--- src/rtl/alu_pkg.sv ---
// ---------------------------------------------------------------------------
// alu_pkg
// Shared definitions for the ALU operation sequencer:
//   - default ALU operand / opcode / result widths
//   - opcode encodings of the 4-bit ALU (ascending sweep order)
//   - sequencer FSM state encoding
// ---------------------------------------------------------------------------
package alu_pkg;

  localparam int ALU_OPND_W = 4;
  localparam int ALU_SEL_W  = 3;
  localparam int ALU_OUT_W  = 8;
  localparam int ALU_N_OPS  = 2 ** ALU_SEL_W;

  localparam logic [ALU_SEL_W-1:0] OP_ADD = 3'd0;
  localparam logic [ALU_SEL_W-1:0] OP_SUB = 3'd1;
  localparam logic [ALU_SEL_W-1:0] OP_MUL = 3'd2;
  localparam logic [ALU_SEL_W-1:0] OP_DIV = 3'd3;
  localparam logic [ALU_SEL_W-1:0] OP_LSL = 3'd4;
  localparam logic [ALU_SEL_W-1:0] OP_LSR = 3'd5;
  localparam logic [ALU_SEL_W-1:0] OP_AND = 3'd6;
  localparam logic [ALU_SEL_W-1:0] OP_OR  = 3'd7;

  typedef enum logic [2:0] {
    ST_IDLE  = 3'd0,
    ST_DRIVE = 3'd1,
    ST_WAIT  = 3'd2,
    ST_CAPT  = 3'd3,
    ST_DONE  = 3'd4
  } seq_state_t;

endpackage

--- src/rtl/alu_op_sequencer_if.sv ---
// ---------------------------------------------------------------------------
// alu_op_sequencer_if
// Bus between the sequencer and the combinational ALU.
//   alu_a, alu_b  : operands to the ALU
//   alu_sel       : opcode to the ALU
//   alu_out       : ALU result
//   alu_cflag     : ALU carry flag
//   alu_zflag     : ALU zero flag
// Modports: master = sequencer side, slave = ALU side.
// ---------------------------------------------------------------------------
interface alu_op_sequencer_if
  import alu_pkg::*;
#(
  parameter int OPND_W = ALU_OPND_W,
  parameter int SEL_W  = ALU_SEL_W,
  parameter int OUT_W  = ALU_OUT_W
) ();

  logic [OPND_W-1:0] alu_a;
  logic [OPND_W-1:0] alu_b;
  logic [SEL_W-1:0]  alu_sel;
  logic [OUT_W-1:0]  alu_out;
  logic              alu_cflag;
  logic              alu_zflag;

  modport master (
    output alu_a, alu_b, alu_sel,
    input  alu_out, alu_cflag, alu_zflag
  );

  modport slave (
    input  alu_a, alu_b, alu_sel,
    output alu_out, alu_cflag, alu_zflag
  );

endinterface

--- src/rtl/alu_next_op.sv ---
// ---------------------------------------------------------------------------
// alu_next_op
// Combinational priority finder: returns the lowest enabled opcode strictly
// above idx (or at/above idx when incl=1), plus a flag when none exists.
//   mask     : enabled-opcode bitmap
//   idx      : reference opcode
//   incl     : 1 = idx itself is a candidate
//   next_idx : lowest qualifying opcode (0 when none)
//   none     : no qualifying opcode
// ---------------------------------------------------------------------------
module alu_next_op
  import alu_pkg::*;
#(
  parameter int SEL_W = ALU_SEL_W
) (
  input  logic [2**SEL_W-1:0] mask,
  input  logic [SEL_W-1:0]    idx,
  input  logic                incl,
  output logic [SEL_W-1:0]    next_idx,
  output logic                none
);

  localparam int N = 2 ** SEL_W;

  logic [N-1:0] cand;

  generate
    for (genvar gi = 0; gi < N; gi++) begin : g_cand
      localparam logic [SEL_W-1:0] K = SEL_W'(gi);
      assign cand[gi] = mask[gi] && ((K > idx) || (incl && (K == idx)));
    end
  endgenerate

  // Scan downward so the lowest candidate is the last one written.
  always_comb begin
    next_idx = '0;
    none     = 1'b1;
    for (int k = N - 1; k >= 0; k--) begin
      if (cand[k]) begin
        next_idx = SEL_W'(k);
        none     = 1'b0;
      end
    end
  end

endmodule

--- src/rtl/alu_op_sequencer.sv ---
// ---------------------------------------------------------------------------
// alu_op_sequencer
// On an accepted start, latches one operand pair and steps the ALU through
// every enabled opcode in ascending order, waiting SETTLE_CYC cycles per
// opcode and capturing {out, cflag, zflag} into a buffer indexed by opcode.
//   clk, rst       : clock, synchronous active-high reset
//   start          : sweep request, accepted only in IDLE
//   a_in, b_in     : operands, sampled on accepted start
//   op_mask        : enabled opcodes, sampled on accepted start
//   alu            : ALU bus (master side)
//   busy, done     : sweep in progress / one-cycle end-of-sweep pulse
//   zero_cnt       : captured results with zflag=1 in last sweep
//   rd_idx         : buffer read index
//   rd_data/cflag/zflag/valid : combinational buffer read port
// ---------------------------------------------------------------------------
module alu_op_sequencer
  import alu_pkg::*;
#(
  parameter int OPND_W     = ALU_OPND_W,
  parameter int SEL_W      = ALU_SEL_W,
  parameter int OUT_W      = ALU_OUT_W,
  parameter int SETTLE_CYC = 1
) (
  input  logic                clk,
  input  logic                rst,
  input  logic                start,
  input  logic [OPND_W-1:0]   a_in,
  input  logic [OPND_W-1:0]   b_in,
  input  logic [2**SEL_W-1:0] op_mask,
  alu_op_sequencer_if.master  alu,
  output logic                busy,
  output logic                done,
  output logic [SEL_W:0]      zero_cnt,
  input  logic [SEL_W-1:0]    rd_idx,
  output logic [OUT_W-1:0]    rd_data,
  output logic                rd_cflag,
  output logic                rd_zflag,
  output logic                rd_valid
);

  localparam int N     = 2 ** SEL_W;
  localparam int CNT_W = 4;

  seq_state_t        state_reg, state_next;
  logic [OPND_W-1:0] a_reg, b_reg;
  logic [SEL_W-1:0]  sel_reg;
  logic [N-1:0]      mask_reg;
  logic [N-1:0]      valid_reg;
  logic [SEL_W:0]    zero_cnt_reg;
  logic              busy_reg;
  logic [CNT_W-1:0]  cnt_reg;

  // Result word layout: {out, cflag, zflag}
  logic [OUT_W+1:0]  res_mem [N];

  logic [N-1:0]      find_mask;
  logic [SEL_W-1:0]  find_idx;
  logic              find_incl;
  logic [SEL_W-1:0]  nx_idx;
  logic              nx_none;

  // In IDLE the finder looks for the lowest opcode of the incoming mask;
  // during the sweep it looks for the next opcode above the current one.
  assign find_mask = (state_reg == ST_IDLE) ? op_mask : mask_reg;
  assign find_idx  = (state_reg == ST_IDLE) ? '0 : sel_reg;
  assign find_incl = (state_reg == ST_IDLE);

  alu_next_op #(.SEL_W(SEL_W)) u_next_op (
    .mask     (find_mask),
    .idx      (find_idx),
    .incl     (find_incl),
    .next_idx (nx_idx),
    .none     (nx_none)
  );

  always_ff @(posedge clk) begin
    if (rst) state_reg <= ST_IDLE;
    else     state_reg <= state_next;
  end

  always_comb begin
    state_next = state_reg;
    case (state_reg)
      ST_IDLE:  if (start) state_next = nx_none ? ST_DONE : ST_DRIVE;
      ST_DRIVE: state_next = (SETTLE_CYC == 0) ? ST_CAPT : ST_WAIT;
      ST_WAIT:  if (cnt_reg == CNT_W'(1)) state_next = ST_CAPT;
      ST_CAPT:  state_next = nx_none ? ST_DONE : ST_DRIVE;
      ST_DONE:  state_next = ST_IDLE;
      default:  state_next = ST_IDLE;
    endcase
  end

  always_ff @(posedge clk) begin
    if (rst) begin
      a_reg        <= '0;
      b_reg        <= '0;
      sel_reg      <= '0;
      mask_reg     <= '0;
      valid_reg    <= '0;
      zero_cnt_reg <= '0;
      busy_reg     <= 1'b0;
      cnt_reg      <= '0;
    end else begin
      case (state_reg)
        ST_IDLE: begin
          if (start) begin
            a_reg        <= a_in;
            b_reg        <= b_in;
            mask_reg     <= op_mask;
            valid_reg    <= '0;
            zero_cnt_reg <= '0;
            busy_reg     <= 1'b1;
            if (!nx_none) sel_reg <= nx_idx;
          end
        end
        ST_DRIVE: cnt_reg <= CNT_W'(SETTLE_CYC);
        ST_WAIT:  cnt_reg <= cnt_reg - CNT_W'(1);
        ST_CAPT: begin
          valid_reg[sel_reg] <= 1'b1;
          zero_cnt_reg       <= zero_cnt_reg + {{SEL_W{1'b0}}, alu.alu_zflag};
          if (!nx_none) sel_reg <= nx_idx;
        end
        ST_DONE:  busy_reg <= 1'b0;
        default:  ;
      endcase
    end
  end

  // Buffer contents need no reset: the valid bits gate every read.
  always_ff @(posedge clk) begin
    if (state_reg == ST_CAPT) res_mem[sel_reg] <= {alu.alu_out, alu.alu_cflag, alu.alu_zflag};
  end

  logic [OUT_W+1:0] rd_word;
  assign rd_word  = res_mem[rd_idx];
  assign rd_valid = valid_reg[rd_idx];
  assign rd_data  = rd_valid ? rd_word[OUT_W+1:2] : '0;
  assign rd_cflag = rd_valid & rd_word[1];
  assign rd_zflag = rd_valid & rd_word[0];

  assign alu.alu_a   = a_reg;
  assign alu.alu_b   = b_reg;
  assign alu.alu_sel = sel_reg;
  assign busy        = busy_reg;
  assign done        = (state_reg == ST_DONE);
  assign zero_cnt    = zero_cnt_reg;

endmodule

--- src/flat_wrapper.sv ---
// flat-port wrapper written by rule: the top's interface ports become plain ports
module alu_op_sequencer_flat import alu_pkg::*;
#(
  parameter int OPND_W     = ALU_OPND_W,
  parameter int SEL_W      = ALU_SEL_W,
  parameter int OUT_W      = ALU_OUT_W,
  parameter int SETTLE_CYC = 1
)
  (clk, rst, start, a_in, b_in, op_mask, busy, done, zero_cnt, rd_idx, rd_data, rd_cflag, rd_zflag, rd_valid, alu_alu_a, alu_alu_b, alu_alu_sel, alu_alu_out, alu_alu_cflag, alu_alu_zflag);
  alu_op_sequencer_if #(.OPND_W(OPND_W), .SEL_W(SEL_W), .OUT_W(OUT_W)) alu_i ();
  input  logic clk;
  input  logic rst;
  input  logic start;
  input  logic [OPND_W-1:0] a_in;
  input  logic [OPND_W-1:0] b_in;
  input  logic [2**SEL_W-1:0] op_mask;
  output logic busy;
  output logic done;
  output logic [SEL_W:0] zero_cnt;
  input  logic [SEL_W-1:0] rd_idx;
  output logic [OUT_W-1:0] rd_data;
  output logic rd_cflag;
  output logic rd_zflag;
  output logic rd_valid;
  output wire logic [$bits(alu_i.alu_a)-1:0] alu_alu_a;
  output wire logic [$bits(alu_i.alu_b)-1:0] alu_alu_b;
  output wire logic [$bits(alu_i.alu_sel)-1:0] alu_alu_sel;
  input wire logic [$bits(alu_i.alu_out)-1:0] alu_alu_out;
  input wire logic [$bits(alu_i.alu_cflag)-1:0] alu_alu_cflag;
  input wire logic [$bits(alu_i.alu_zflag)-1:0] alu_alu_zflag;
  assign alu_alu_a = alu_i.alu_a;
  assign alu_alu_b = alu_i.alu_b;
  assign alu_alu_sel = alu_i.alu_sel;
  assign alu_i.alu_out = alu_alu_out;
  assign alu_i.alu_cflag = alu_alu_cflag;
  assign alu_i.alu_zflag = alu_alu_zflag;
  alu_op_sequencer #(.OPND_W(OPND_W), .SEL_W(SEL_W), .OUT_W(OUT_W), .SETTLE_CYC(SETTLE_CYC)) u_core (.clk(clk), .rst(rst), .start(start), .a_in(a_in), .b_in(b_in), .op_mask(op_mask), .alu(alu_i), .busy(busy), .done(done), .zero_cnt(zero_cnt), .rd_idx(rd_idx), .rd_data(rd_data), .rd_cflag(rd_cflag), .rd_zflag(rd_zflag), .rd_valid(rd_valid));
endmodule
--- config.mk ---
export PLATFORM = ihp-sg13g2
export DESIGN_NAME = alu_op_sequencer_flat
export DESIGN_NICKNAME = d
export VERILOG_FILES = /design/src/rtl/alu_pkg.sv /design/src/rtl/alu_op_sequencer_if.sv /design/src/rtl/alu_next_op.sv /design/src/rtl/alu_op_sequencer.sv /design/src/flat_wrapper.sv
export SDC_FILE = /design/constraint.sdc
export NUM_CORES = 1
export LEC_CHECK = 0
export BUFFER_PORTS_ARGS = -buffer_cell sg13g2_buf_2
export CAP_MARGIN = 20
export CELL_PAD_IN_SITES_DETAIL_PLACEMENT = 1
export CELL_PAD_IN_SITES_GLOBAL_PLACEMENT = 1
export CORE_UTILIZATION = 50
export CTS_CLUSTER_SIZE = 7
export DETAILED_ROUTE_END_ITERATION = 12
export GPL_TIMING_DRIVEN = 0
export PLACE_DENSITY = 0.88
export SYNTH_ARGS = -nofsm -noshare
export SYNTH_HDL_FRONTEND = slang
export SYNTH_SLANG_ARGS = --single-unit
--- constraint.sdc ---
create_clock -name clk -period 3.6 [get_ports clk]
set_input_delay 0.18 -clock clk [delete_from_list [all_inputs] [get_ports clk]]
set_output_delay 0.18 -clock clk [all_outputs]
set_load 0.05 [all_outputs]
==> run metrics, run 1 <==
status=finished with violations; failing checks=max-fanout violations; starting density of the core=0.507; vias after detailed routing=4749; root buf cell=buf_8; initial antenna violation count=0; unrepaired setup endpoints after global routing=false; GP Congestion=0.560; startpoint types=input port; Reg clk slew, reported paths=0.02 ns; Final period util=0.563; Final Hold Vio Count=0; Design Area, Final=0.0138 mm^2; die area=0.0325 mm^2; GR Overflow Total=0; io pins=60; DRC violations left=0; Overall Global Routing Usage=0.109; VDD IR max=0.00607 V; Filler Cells Inserted=1218; DR WL Metal4=823 um; antenna-violating nets left=0; Switch Pwr=0.00101 W; die height=180 um; Worst Tran Pin Value=0.516 ns; Synth-to-Final Area Change=31.2%; Core ar.=0.0208 mm^2; Synth top area share=0.548; vias in the first global route=5049; CP Data Arrival Time=1.85 ns; per-cell routed wire length=34.0 um; # hold bufs at CTS=13; sw frac=0.212; H-tree level count=5; Sequential Power Share=0.461; dpl hpwl=16300 um; WP data required=3.42 ns; Synth warnings=1; drt pass-1 iters=4; routed vias/inst=6.22; # rows=38; Post-Place Cells=689; port buffer count=47; MaxCap Viol Count=0; n_diodes=0; sequential share of the synthesized area=0.548; max-fanout violation count=1; pwr dens=344 mW/mm^2; share of layout cells above drive strength 1=0.157; hold path depth=3; Synth Instances=496; FF-to-FF path depth=9; CTS resizes=0; distinct cell type count after synthesis=33; critical path class=input port to output pin; tap cells=0; final wirelength=26000 um; die width=180 um; Metal3 wire length=10600 um; CTS Buf Count=49; Num Clock Sinks=118; synth cell count leaders=118 x dfrbpq_1, 82 x mux2_1, 44 x nand2_1, 41 x a21oi_1, 28 x nor2_1; wl on Metal2=14500 um; Leakage=459 nW; max FFs per register=80; largest net degree at the start of global routing=17; # setup viols final=0; max-slew violation count=0; CTS tree=done; Setup TNS=0 ns; Synth Register Bits=118; internal power=0.00375 W; syn_area_per_cell=21.3 um^2; fin nets=787; Finished Layout Cells=763; register area=0.00578 mm^2; Cell Area, Synth=0.0105 mm^2; fin util=0.665; f_max=493 MHz; dpl cell area=0.0120 mm^2; Critical Path End Type=output pin; clock skew=0.0178 ns; crit path max fanout=8; logic gate share of total power=0.147; post-synth top area cell=dfrbpq_1; setup bufs post-CTS=0; fin crit period=2.03 ns; Worst-Skew Late Latency=0.37 ns; first-pass GRT wire length=39400 um; dominant cell by count in the synthesized netlist=dfrbpq_1; hold_ws=0.0253 ns; share of total power in the clock network=0.392; Iteration-0 DRC Markers=299; Hold Crit Class=input port to flop; Max-slew headroom=0.794; area of the multi-input gates=0.00422 mm^2; ys flop type=dfrbpq_1; clock tree buffer depth=3; Synth area leaders=dfrbpq_1 55%, mux2_1 14%, mux4_1 7.9%
path summary, 6_finish.rpt:
check                                           start              endpoint  slack, ns
worst min-delay path                       op_mask[1]    u_core.mask_reg[1]       0.03
worst min register to register    u_core.alu.alu_b[1]   u_core.alu.alu_b[1]       0.30
worst max-delay path                        rd_idx[1]            rd_data[2]       1.57
worst max register to register  u_core.alu.alu_sel[2]  u_core.res_mem[1][4]       1.69
power groups by stage:
stage | clock, W | sequential (W) | combinational, W
detailed placement | 0 | 0.00220 | 0.000652
global placement | 0 | 0.00219 | 0.000608
CTS | 0.00187 | 0.00220 | 0.000687
global route | 0.00195 | 0.00221 | 0.000755
floorplan | 0 | 0.00221 | 0.000459
finish | 0.00187 | 0.00220 | 0.000701
cells by family (layout without fill, tap and decap cells):
group | after synthesis | after routing | synth area share
compound gates | 69 | 69 | 0.0628
flops | 118 | 118 | 0.548
mux | 104 | 104 | 0.221
simple gates | 138 | 138 | 0.113
buf+inv | 63 | 213 | 0.0509
other cells | 1 | 118 | 0.000688
xor+xnor | 3 | 3 | 0.00413
metal layers:
layer | up-vias | share of wire | global-route usage
Metal1 | 2278 | - | -
Metal2 | 2339 | 0.56 | 0.295
Metal3 | 132 | 0.41 | 0.157
Metal4 | 0 | 0.032 | 0.000549
Metal5 | - | 0 | 0
final cells by class:
class	instances	share of cell area
Sequential cell	118	0.418
Multi-Input combinational cell	314	0.305
Clock inverter	10	0.00393
Clock buffer	49	0.109
Timing Repair Buffer	91	0.0637
Tie cell	118	0.0619
Inverter	18	0.00721
Buffer	45	0.0316
worst max-delay path, cell delays in order:
cell     delay [ns]
buf_1          0.13
buf_1          0.19
buf_1          0.32
nor2b_1        0.11
a21oi_1        0.20
buf_1          0.21
buf_1          0.24
nor2_1         0.11
buf_2          0.15
stage by stage:
step	worst slack [ns]	total power, W
final	1.57	0.00477
after detailed placement	1.74	0.00285
after global placement	1.99	0.00279
after CTS	1.55	0.00475
after floorplan	2.22	0.00267
after global routing	1.44	0.00492
cell usage in the layout, fill, tap and decap left out, drive strengths merged, types with 5 or more instances in the layout:
cell,n
nor3,12
buf,170
mux2,82
nor2b,17
a22oi,6
nor2,30
mux4,22
and2,8
inv,28
dfrbpq,118
a21oi,42
nor4,5
o21ai,17
tiehi,118
nand4,5
dlygate4sd3,15
nand2,44
Note: power is estimated with default switching activity, not from simulation.
==> inputs of run 2 (changes only) <==
ABC_AREA = 1   (was not set)
CORE_UTILIZATION = 47   (was 50)
PLACE_DENSITY = 0.87   (was 0.88)
clock period = 1.9 ns   (was 3.6 ns; I/O delays follow)
==> run 2 against run 1 <==
Compared with the run above:
- the flow still finishes with violations (max-fanout violations)
- clock power rose by 89%
- clock skew up 0.0017 ns
- final area grew 1.4%
- wire length increased by 9.1%
- first-iteration DRC count increased by 29%
- worst setup slack lost 1.3 ns
- die area grew 5.2%
- power rose by 72%
- cell count grew 29%
- largest cell class unchanged
- highest routed layer is now Metal5
==> run metrics, run 2 <==
Core ar.=0.0220 mm^2 (was 0.0208 mm^2); commonest non-fill, non-tap cell in the layout=o21ai_1; Iteration-0 DRC Markers=386 (was 299); fin crit period=1.65 ns; Hold Path End=u_core.mask_reg[6] (was u_core.mask_reg[1]); CP Data Arrival Time=1.56 ns (was 1.85 ns); Worst-Skew Late Latency=0.38 ns (was 0.37 ns); Critical Path End Type=output pin (unchanged); pwr dens=585 mW/mm^2 (was 344 mW/mm^2); post-synth top area cell=dfrbpq_1 (unchanged); startpoint types=input port (unchanged); per-cell routed wire length=28.8 um (was 34.0 um); max-slew violation count=0 (unchanged); vias after detailed routing=5652 (was 4749); Final Hold Vio Count=0 (unchanged); MaxCap Viol Count=0 (unchanged); routed vias/inst=5.75 (was 6.22); tap cells=0 (unchanged); root buf cell=buf_8 (unchanged); die height=185 um (was 180 um); starting density of the core=0.480 (was 0.507); GP Congestion=0.518 (was 0.560); VDD IR max=0.0170 V (was 0.00607 V); Final period util=0.868; distinct cell type count after synthesis=29 (was 33); largest net degree at the start of global routing=17 (unchanged); first-pass GRT wire length=42900 um (was 39400 um); Max-slew headroom=0.882 (was 0.794); dpl hpwl=20200 um (was 16300 um); hold path depth=4 (was 3); Switch Pwr=0.00169 W (was 0.00101 W); status=finished with violations (unchanged); n_diodes=0 (unchanged); share of layout cells above drive strength 1=0.142 (was 0.157); syn_area_per_cell=15.2 um^2 (was 21.3 um^2); Cell Area, Synth=0.0106 mm^2 (was 0.0105 mm^2); Hold Crit Class=input port to flop (unchanged); f_max=606 MHz; internal power=0.00653 W (was 0.00375 W); final wirelength=28300 um (was 26000 um); Sequential Power Share=0.464 (was 0.461); beginning of the worst hold path=op_mask[6] (was op_mask[1]); CTS Buf Count=49 (unchanged); clock skew=0.0195 ns (was 0.0178 ns); dominant cell by count in the synthesized netlist=o21ai_1 (was dfrbpq_1); H-tree level count=5 (unchanged); GR Overflow Total=0 (unchanged); Synth area leaders=dfrbpq_1 55%, o21ai_1 11%, nand2_1 7.9% (was dfrbpq_1 55%, mux2_1 14%, mux4_1 7.9%); worst r2r dst=u_core.res_mem[4][6] (was u_core.res_mem[1][4]); worst reg2reg setup slack=0.32 ns (was 1.69 ns); R2R Path Start=u_core.state_reg[1] (was u_core.alu.alu_sel[2]); Synth warnings=1 (unchanged); # setup viols final=0 (unchanged); critical path class=input port to output pin (unchanged); Synth Instances=696 (was 496); Num Clock Sinks=118 (unchanged); fin util=0.638 (was 0.665); io pins=60 (unchanged); max FFs per register=80 (unchanged); ys flop type=dfrbpq_1 (unchanged); FF-to-FF path depth=11 (was 9); CTS tree=done (unchanged); die width=185 um (was 180 um); port buffer count=56 (was 47); Overall Global Routing Usage=0.114 (was 0.109); Reg clk slew, reported paths=0.03 ns (was 0.02 ns); Leakage=491 nW (was 459 nW); setup bufs post-CTS=0 (unchanged); DRC violations left=0 (unchanged); initial antenna violation count=0 (unchanged); unrepaired setup endpoints after global routing=false (unchanged); synth cell count leaders=124 x o21ai_1, 118 x dfrbpq_1, 115 x nand2_1, 67 x a21oi_1, 63 x inv_1 (was 118 x dfrbpq_1, 82 x mux2_1, 44 x nand2_1, 41 x a21oi_1, 28 x nor2_1); crit path max fanout=8 (unchanged); Synth-to-Final Area Change=32.8% (was 31.2%); commonest cells after routing, fill and taps aside=124 x o21ai_1, 118 x dfrbpq_1, 118 x tiehi (was 118 x dfrbpq_1, 118 x tiehi, 82 x mux2_1); Worst Tran Pin Value=0.295 ns (was 0.516 ns); share of total power in the clock network=0.430 (was 0.392); WP data required=1.80 ns (was 3.42 ns); max-fanout violation count=1 (unchanged); logic gate share of total power=0.105 (was 0.147); Design Area, Final=0.0140 mm^2 (was 0.0138 mm^2); # rows=39 (was 38); sequential share of the synthesized area=0.547 (was 0.548); Setup TNS=0 ns (unchanged); drt pass-1 iters=5 (was 4); die area=0.0342 mm^2 (was 0.0325 mm^2); fin nets=1007 (was 787); Synth top area share=0.547 (was 0.548); antenna-violating nets left=0 (unchanged); clock tree buffer depth=3 (unchanged); failing checks=max-fanout violations (unchanged); Synth Register Bits=118 (unchanged); dpl cell area=0.0122 mm^2 (was 0.0120 mm^2); sw frac=0.205 (was 0.212); vias in the first global route=5896 (was 5049)
==> run 2: cell types whose count changed in the layout (fill, tap and decap cells not counted), moves of 26 or more <==
| cell | before | now |
|---|---|---|
| mux2_1 | 82 | 0 |
| nand2b_1 | 4 | 48 |
| inv_1 | 27 | 73 |
| o21ai_1 | 17 | 124 |
| nand2_1 | 44 | 115 |
| nand3_1 | 3 | 33 |
| a21oi_1 | 41 | 67 |
==> run 2: final cells by class <==
class,count,area (um^2)
tie,118,856
clock buffer,49,1500
clock inverter,10,54.4
timing repair buffer,111,1060
buffer,42,337
inverter,70,405
multi-input combinational,465,4030
sequential,118,5780
fill,1490,7970
==> run 2: logic make-up after synthesis <==
family | Yosys count | share of synthesized area
other | 1 | 0.000687
AO/OA/AOI/OAI | 201 | 0.176
buffers and inverters | 112 | 0.0703
AND/OR/NAND/NOR | 264 | 0.206
flip-flops | 118 | 0.547
==> run 2: power groups by stage <==
stage	Clock (W)	Combinational [W]	Sequential, W
after global routing	0.00371	0.000957	0.00384
final	0.00354	0.000865	0.00381
after CTS	0.00354	0.000849	0.00381
after detailed placement	0	0.000819	0.00383
after floorplan	0	0.000550	0.00384
after global placement	0	0.000755	0.00382
==> run 2: what timing repair did <==
item,4_1_cts,5_1_grt
resized for setup,0,0
hold buffers,17,0
endpoints found under the hold margin,15,0
==> run 2: per-stage QoR <==
| stage | worst slack (ns) | power, W | hold WS, ns | std cells |
|---|---|---|---|---|
| floorplan | 0.561 | 0.00439 | 0.194 | 813 |
| global placement | 0.508 | 0.00457 | 0.262 | 869 |
| detailed placement | 0.252 | 0.00465 | 0.268 | 907 |
| CTS | 0.239 | 0.00820 | 0.00476 | 983 |
| global route | 0.0860 | 0.00850 | 0.0345 | 983 |
| finish | 0.250 | 0.00822 | 0.0565 | 983 |
==> run 2: worst max path at each step <==
stage | startpoint | slack, ns | end
5_1_grt | u_core.valid_reg[3] | 0.09 | rd_data[6]
3_5_place_dp | rd_idx[0] | 0.25 | rd_zflag
3_3_place_gp | rd_idx[0] | 0.51 | rd_data[7]
2_1_floorplan | rd_idx[2] | 0.56 | rd_cflag
6_report | rd_idx[0] | 0.25 | rd_data[7]
4_1_cts | rd_idx[0] | 0.24 | rd_zflag
==> run 2: per-layer routing <==
layer / track usage / wire (um) / up-vias
Metal1: - / - / 2829
Metal2: 0.294 / 15500 / 2646
Metal3: 0.171 / 11700 / 175
Metal4: 0.00446 / 1110 / 2
Metal5: 0 / 3 / -
==> run 2: worst max-delay path: stages <==
cell and delay (ns):
buf_1 0.15, inv_1 0.13, buf_1 0.18, buf_1 0.15, buf_1 0.19, nand2b_1 0.08, nand3_1 0.09, a21oi_1 0.12
nor2_1 0.06, nor2_1 0.12, buf_2 0.18
==> inputs of run 3 (changes only) <==
CORE_UTILIZATION = 42   (was 47)
PLACE_DENSITY = 0.83   (was 0.87)
clock period = 1.5 ns   (was 1.9 ns; I/O delays follow)
==> run 3 against run 2 <==
Compared with the run above:
- global-route usage is 1.4 points lower
- via count is 3.2% lower
- critical path depth is 2 lower
- cell count is 0.51% higher
- final area is 1.5% higher
- critical path type is now flop to output pin
- non-clock buffer count is 5 higher
- the flow still finishes with violations (max-fanout violations)
- highest routed layer is now Metal4
- critical endpoint is now rd_data[0]
- largest cell class unchanged
==> run metrics, run 3 (synthesized netlist as in run 2, its figures left out) <==
status=finished with violations (unchanged); failing checks=max-fanout violations (unchanged); share of layout cells above drive strength 1=0.165 (was 0.142); Worst-Skew Late Latency=0.37 ns (was 0.38 ns); WP data required=1.42 ns (was 1.80 ns); Final period util=0.948; Iteration-0 DRC Markers=319 (was 386); dpl hpwl=19300 um (was 20200 um); commonest cells after routing, fill and taps aside=124 x o21ai_1, 118 x dfrbpq_1, 118 x tiehi (unchanged); antenna-violating nets left=0 (unchanged); Final Hold Vio Count=0 (unchanged); GP Congestion=0.516 (was 0.518); Core ar.=0.0245 mm^2 (was 0.0220 mm^2); Design Area, Final=0.0142 mm^2 (was 0.0140 mm^2); tap cells=0 (unchanged); commonest non-fill, non-tap cell in the layout=o21ai_1 (unchanged); Reg clk slew, reported paths=0.02 ns (was 0.03 ns); first-pass GRT wire length=41500 um (was 42900 um); fin util=0.582 (was 0.638); # setup viols final=0 (unchanged); per-cell routed wire length=27.2 um (was 28.8 um); Hold Crit Class=input port to flop (unchanged); routed vias/inst=5.54 (was 5.75); starting density of the core=0.432 (was 0.480); pwr dens=732 mW/mm^2 (was 585 mW/mm^2); Critical Path End Type=output pin (unchanged); slowest stage delay, CP=0.16 ns (was 0.19 ns); largest net degree at the start of global routing=17 (unchanged); Max-slew headroom=0.885 (was 0.882); MaxCap Viol Count=0 (unchanged); root buf cell=buf_8 (unchanged); Setup TNS=0 ns (unchanged); Num Clock Sinks=118 (unchanged); Leakage=644 nW (was 491 nW); vias after detailed routing=5472 (was 5652); initial antenna violation count=0 (unchanged); clock tree buffer depth=3 (unchanged); VDD IR max=0.0106 V (was 0.0170 V); Synth-to-Final Area Change=34.8% (was 32.8%); # rows=41 (was 39); most used cell, CP=inv_1 (was buf_1); CTS Buf Count=49 (unchanged); vias in the first global route=5772 (was 5896); final wirelength=26900 um (was 28300 um); DRC violations left=0 (unchanged); n_diodes=0 (unchanged); max-fanout violation count=1 (unchanged); CTS tree=done (unchanged); Post-Place Cells=907 (unchanged); fin crit period=1.42 ns; slowest CP cell=dfrbpq_1 (was buf_1); drt pass-1 iters=4 (was 5); max FFs per register=80 (unchanged); GR Overflow Total=0 (unchanged); dpl cell area=0.0122 mm^2 (unchanged); port buffer count=56 (unchanged); fin nets=1012 (was 1007); critical-path cell list=inv_1 > a21oi_1 > o21ai_1 > a21oi_2 > a21o_2 > inv_1 > buf_4 > nor2_1 > buf_2 (was buf_1 > inv_1 > buf_1 > buf_1 > buf_1 > nand2b_1 > nand3_1 > a21oi_1 > nor2_1 > nor2_1 > buf_2); max-slew violation count=0 (unchanged); startpoint types=flop (was input port); Finished Layout Cells=988 (was 983); crit path max fanout=8 (unchanged); critical path class=flop to output pin (was input port to output pin); die height=194 um (was 185 um); die width=194 um (was 185 um); CP Data Arrival Time=1.35 ns (was 1.56 ns); Total Power Consumption=0.0104 W (was 0.00822 W); H-tree level count=5 (unchanged); Worst Tran Pin Value=0.289 ns (was 0.295 ns); die area=0.0375 mm^2 (was 0.0342 mm^2); Overall Global Routing Usage=0.0996 (was 0.114); f_max=703 MHz; io pins=60 (unchanged); clock skew=0.00425 ns (was 0.0195 ns)
## run 3: cell types whose count changed in the layout (fill, tap and decap cells not counted), moves of 2 or more
cell / change
buf_1: -8
nand2_2: +2
nor2_1: -6
buf_8: +5
buf_2: +2
nand2_1: -2
nor2_2: +6
buf_4: +5
## run 3: power by group
| part | switching (W) | internal [W] |
|---|---|---|
| registers | 0.000169 | 0.00467 |
| clock network | 0.00129 | 0.00318 |
| logic | 0.000674 | 0.000448 |
| total | 0.00213 | 0.00829 |
## run 3: worst paths after layout
kind,endpoint,depth (start not counted),slack [ns],from
max,rd_data[0],9,0.08,u_core.valid_reg[3]
min,u_core.alu.alu_sel[0],5,0.05,op_mask[0]
max reg2reg,u_core.res_mem[2][7],12,0.11,u_core.state_reg[1]
min reg2reg,u_core.res_mem[1][4],2,0.29,u_core.res_mem[1][4]
## run 3: per-layer routing
metal,up-vias,routed length [um],global-route usage
Metal1,2835,-,-
Metal2,2507,14400,0.249
Metal3,130,11600,0.156
Metal4,0,920,0.00332
Metal5,-,0,0
## run 3: repair_timing
item / in CTS / in global routing
setup buffers: 0 / 4
endpoints found under the setup margin: 25 / 41
pin swaps: 1 / 4
endpoints found under the hold margin: 17 / 0
hold buffers: 18 / 0
gates resized for setup: 14 / 23
## run 3: layout make-up
cell class	instances	area, um^2
Clock buffer	49	1500
Multi-Input combinational cell	465	4080
Sequential cell	118	5780
Tie cell	118	856
Buffer	42	339
Fill cell	1651	10200
Clock inverter	10	54.4
Timing Repair Buffer	116	1230
Inverter	70	405
## run 3: per-stage QoR
stage / hold slack (ns) / setup slack (ns)
final: 0.0451 / 0.0783
after floorplan: 0.174 / 0.201
after detailed placement: 0.244 / -0.126
after global routing: 0.0409 / -0.0144
after CTS: 0.0229 / 0.0180
after global placement: 0.241 / 0.141
## run 3: critical path, delay by kind of cell (launching register included)
kind,cells,cell delay [ns]
buffers and inverters,4,0.40
AOI/OAI and AO/OA,4,0.38
DFF,1,0.16
and+or+nand+nor,1,0.04
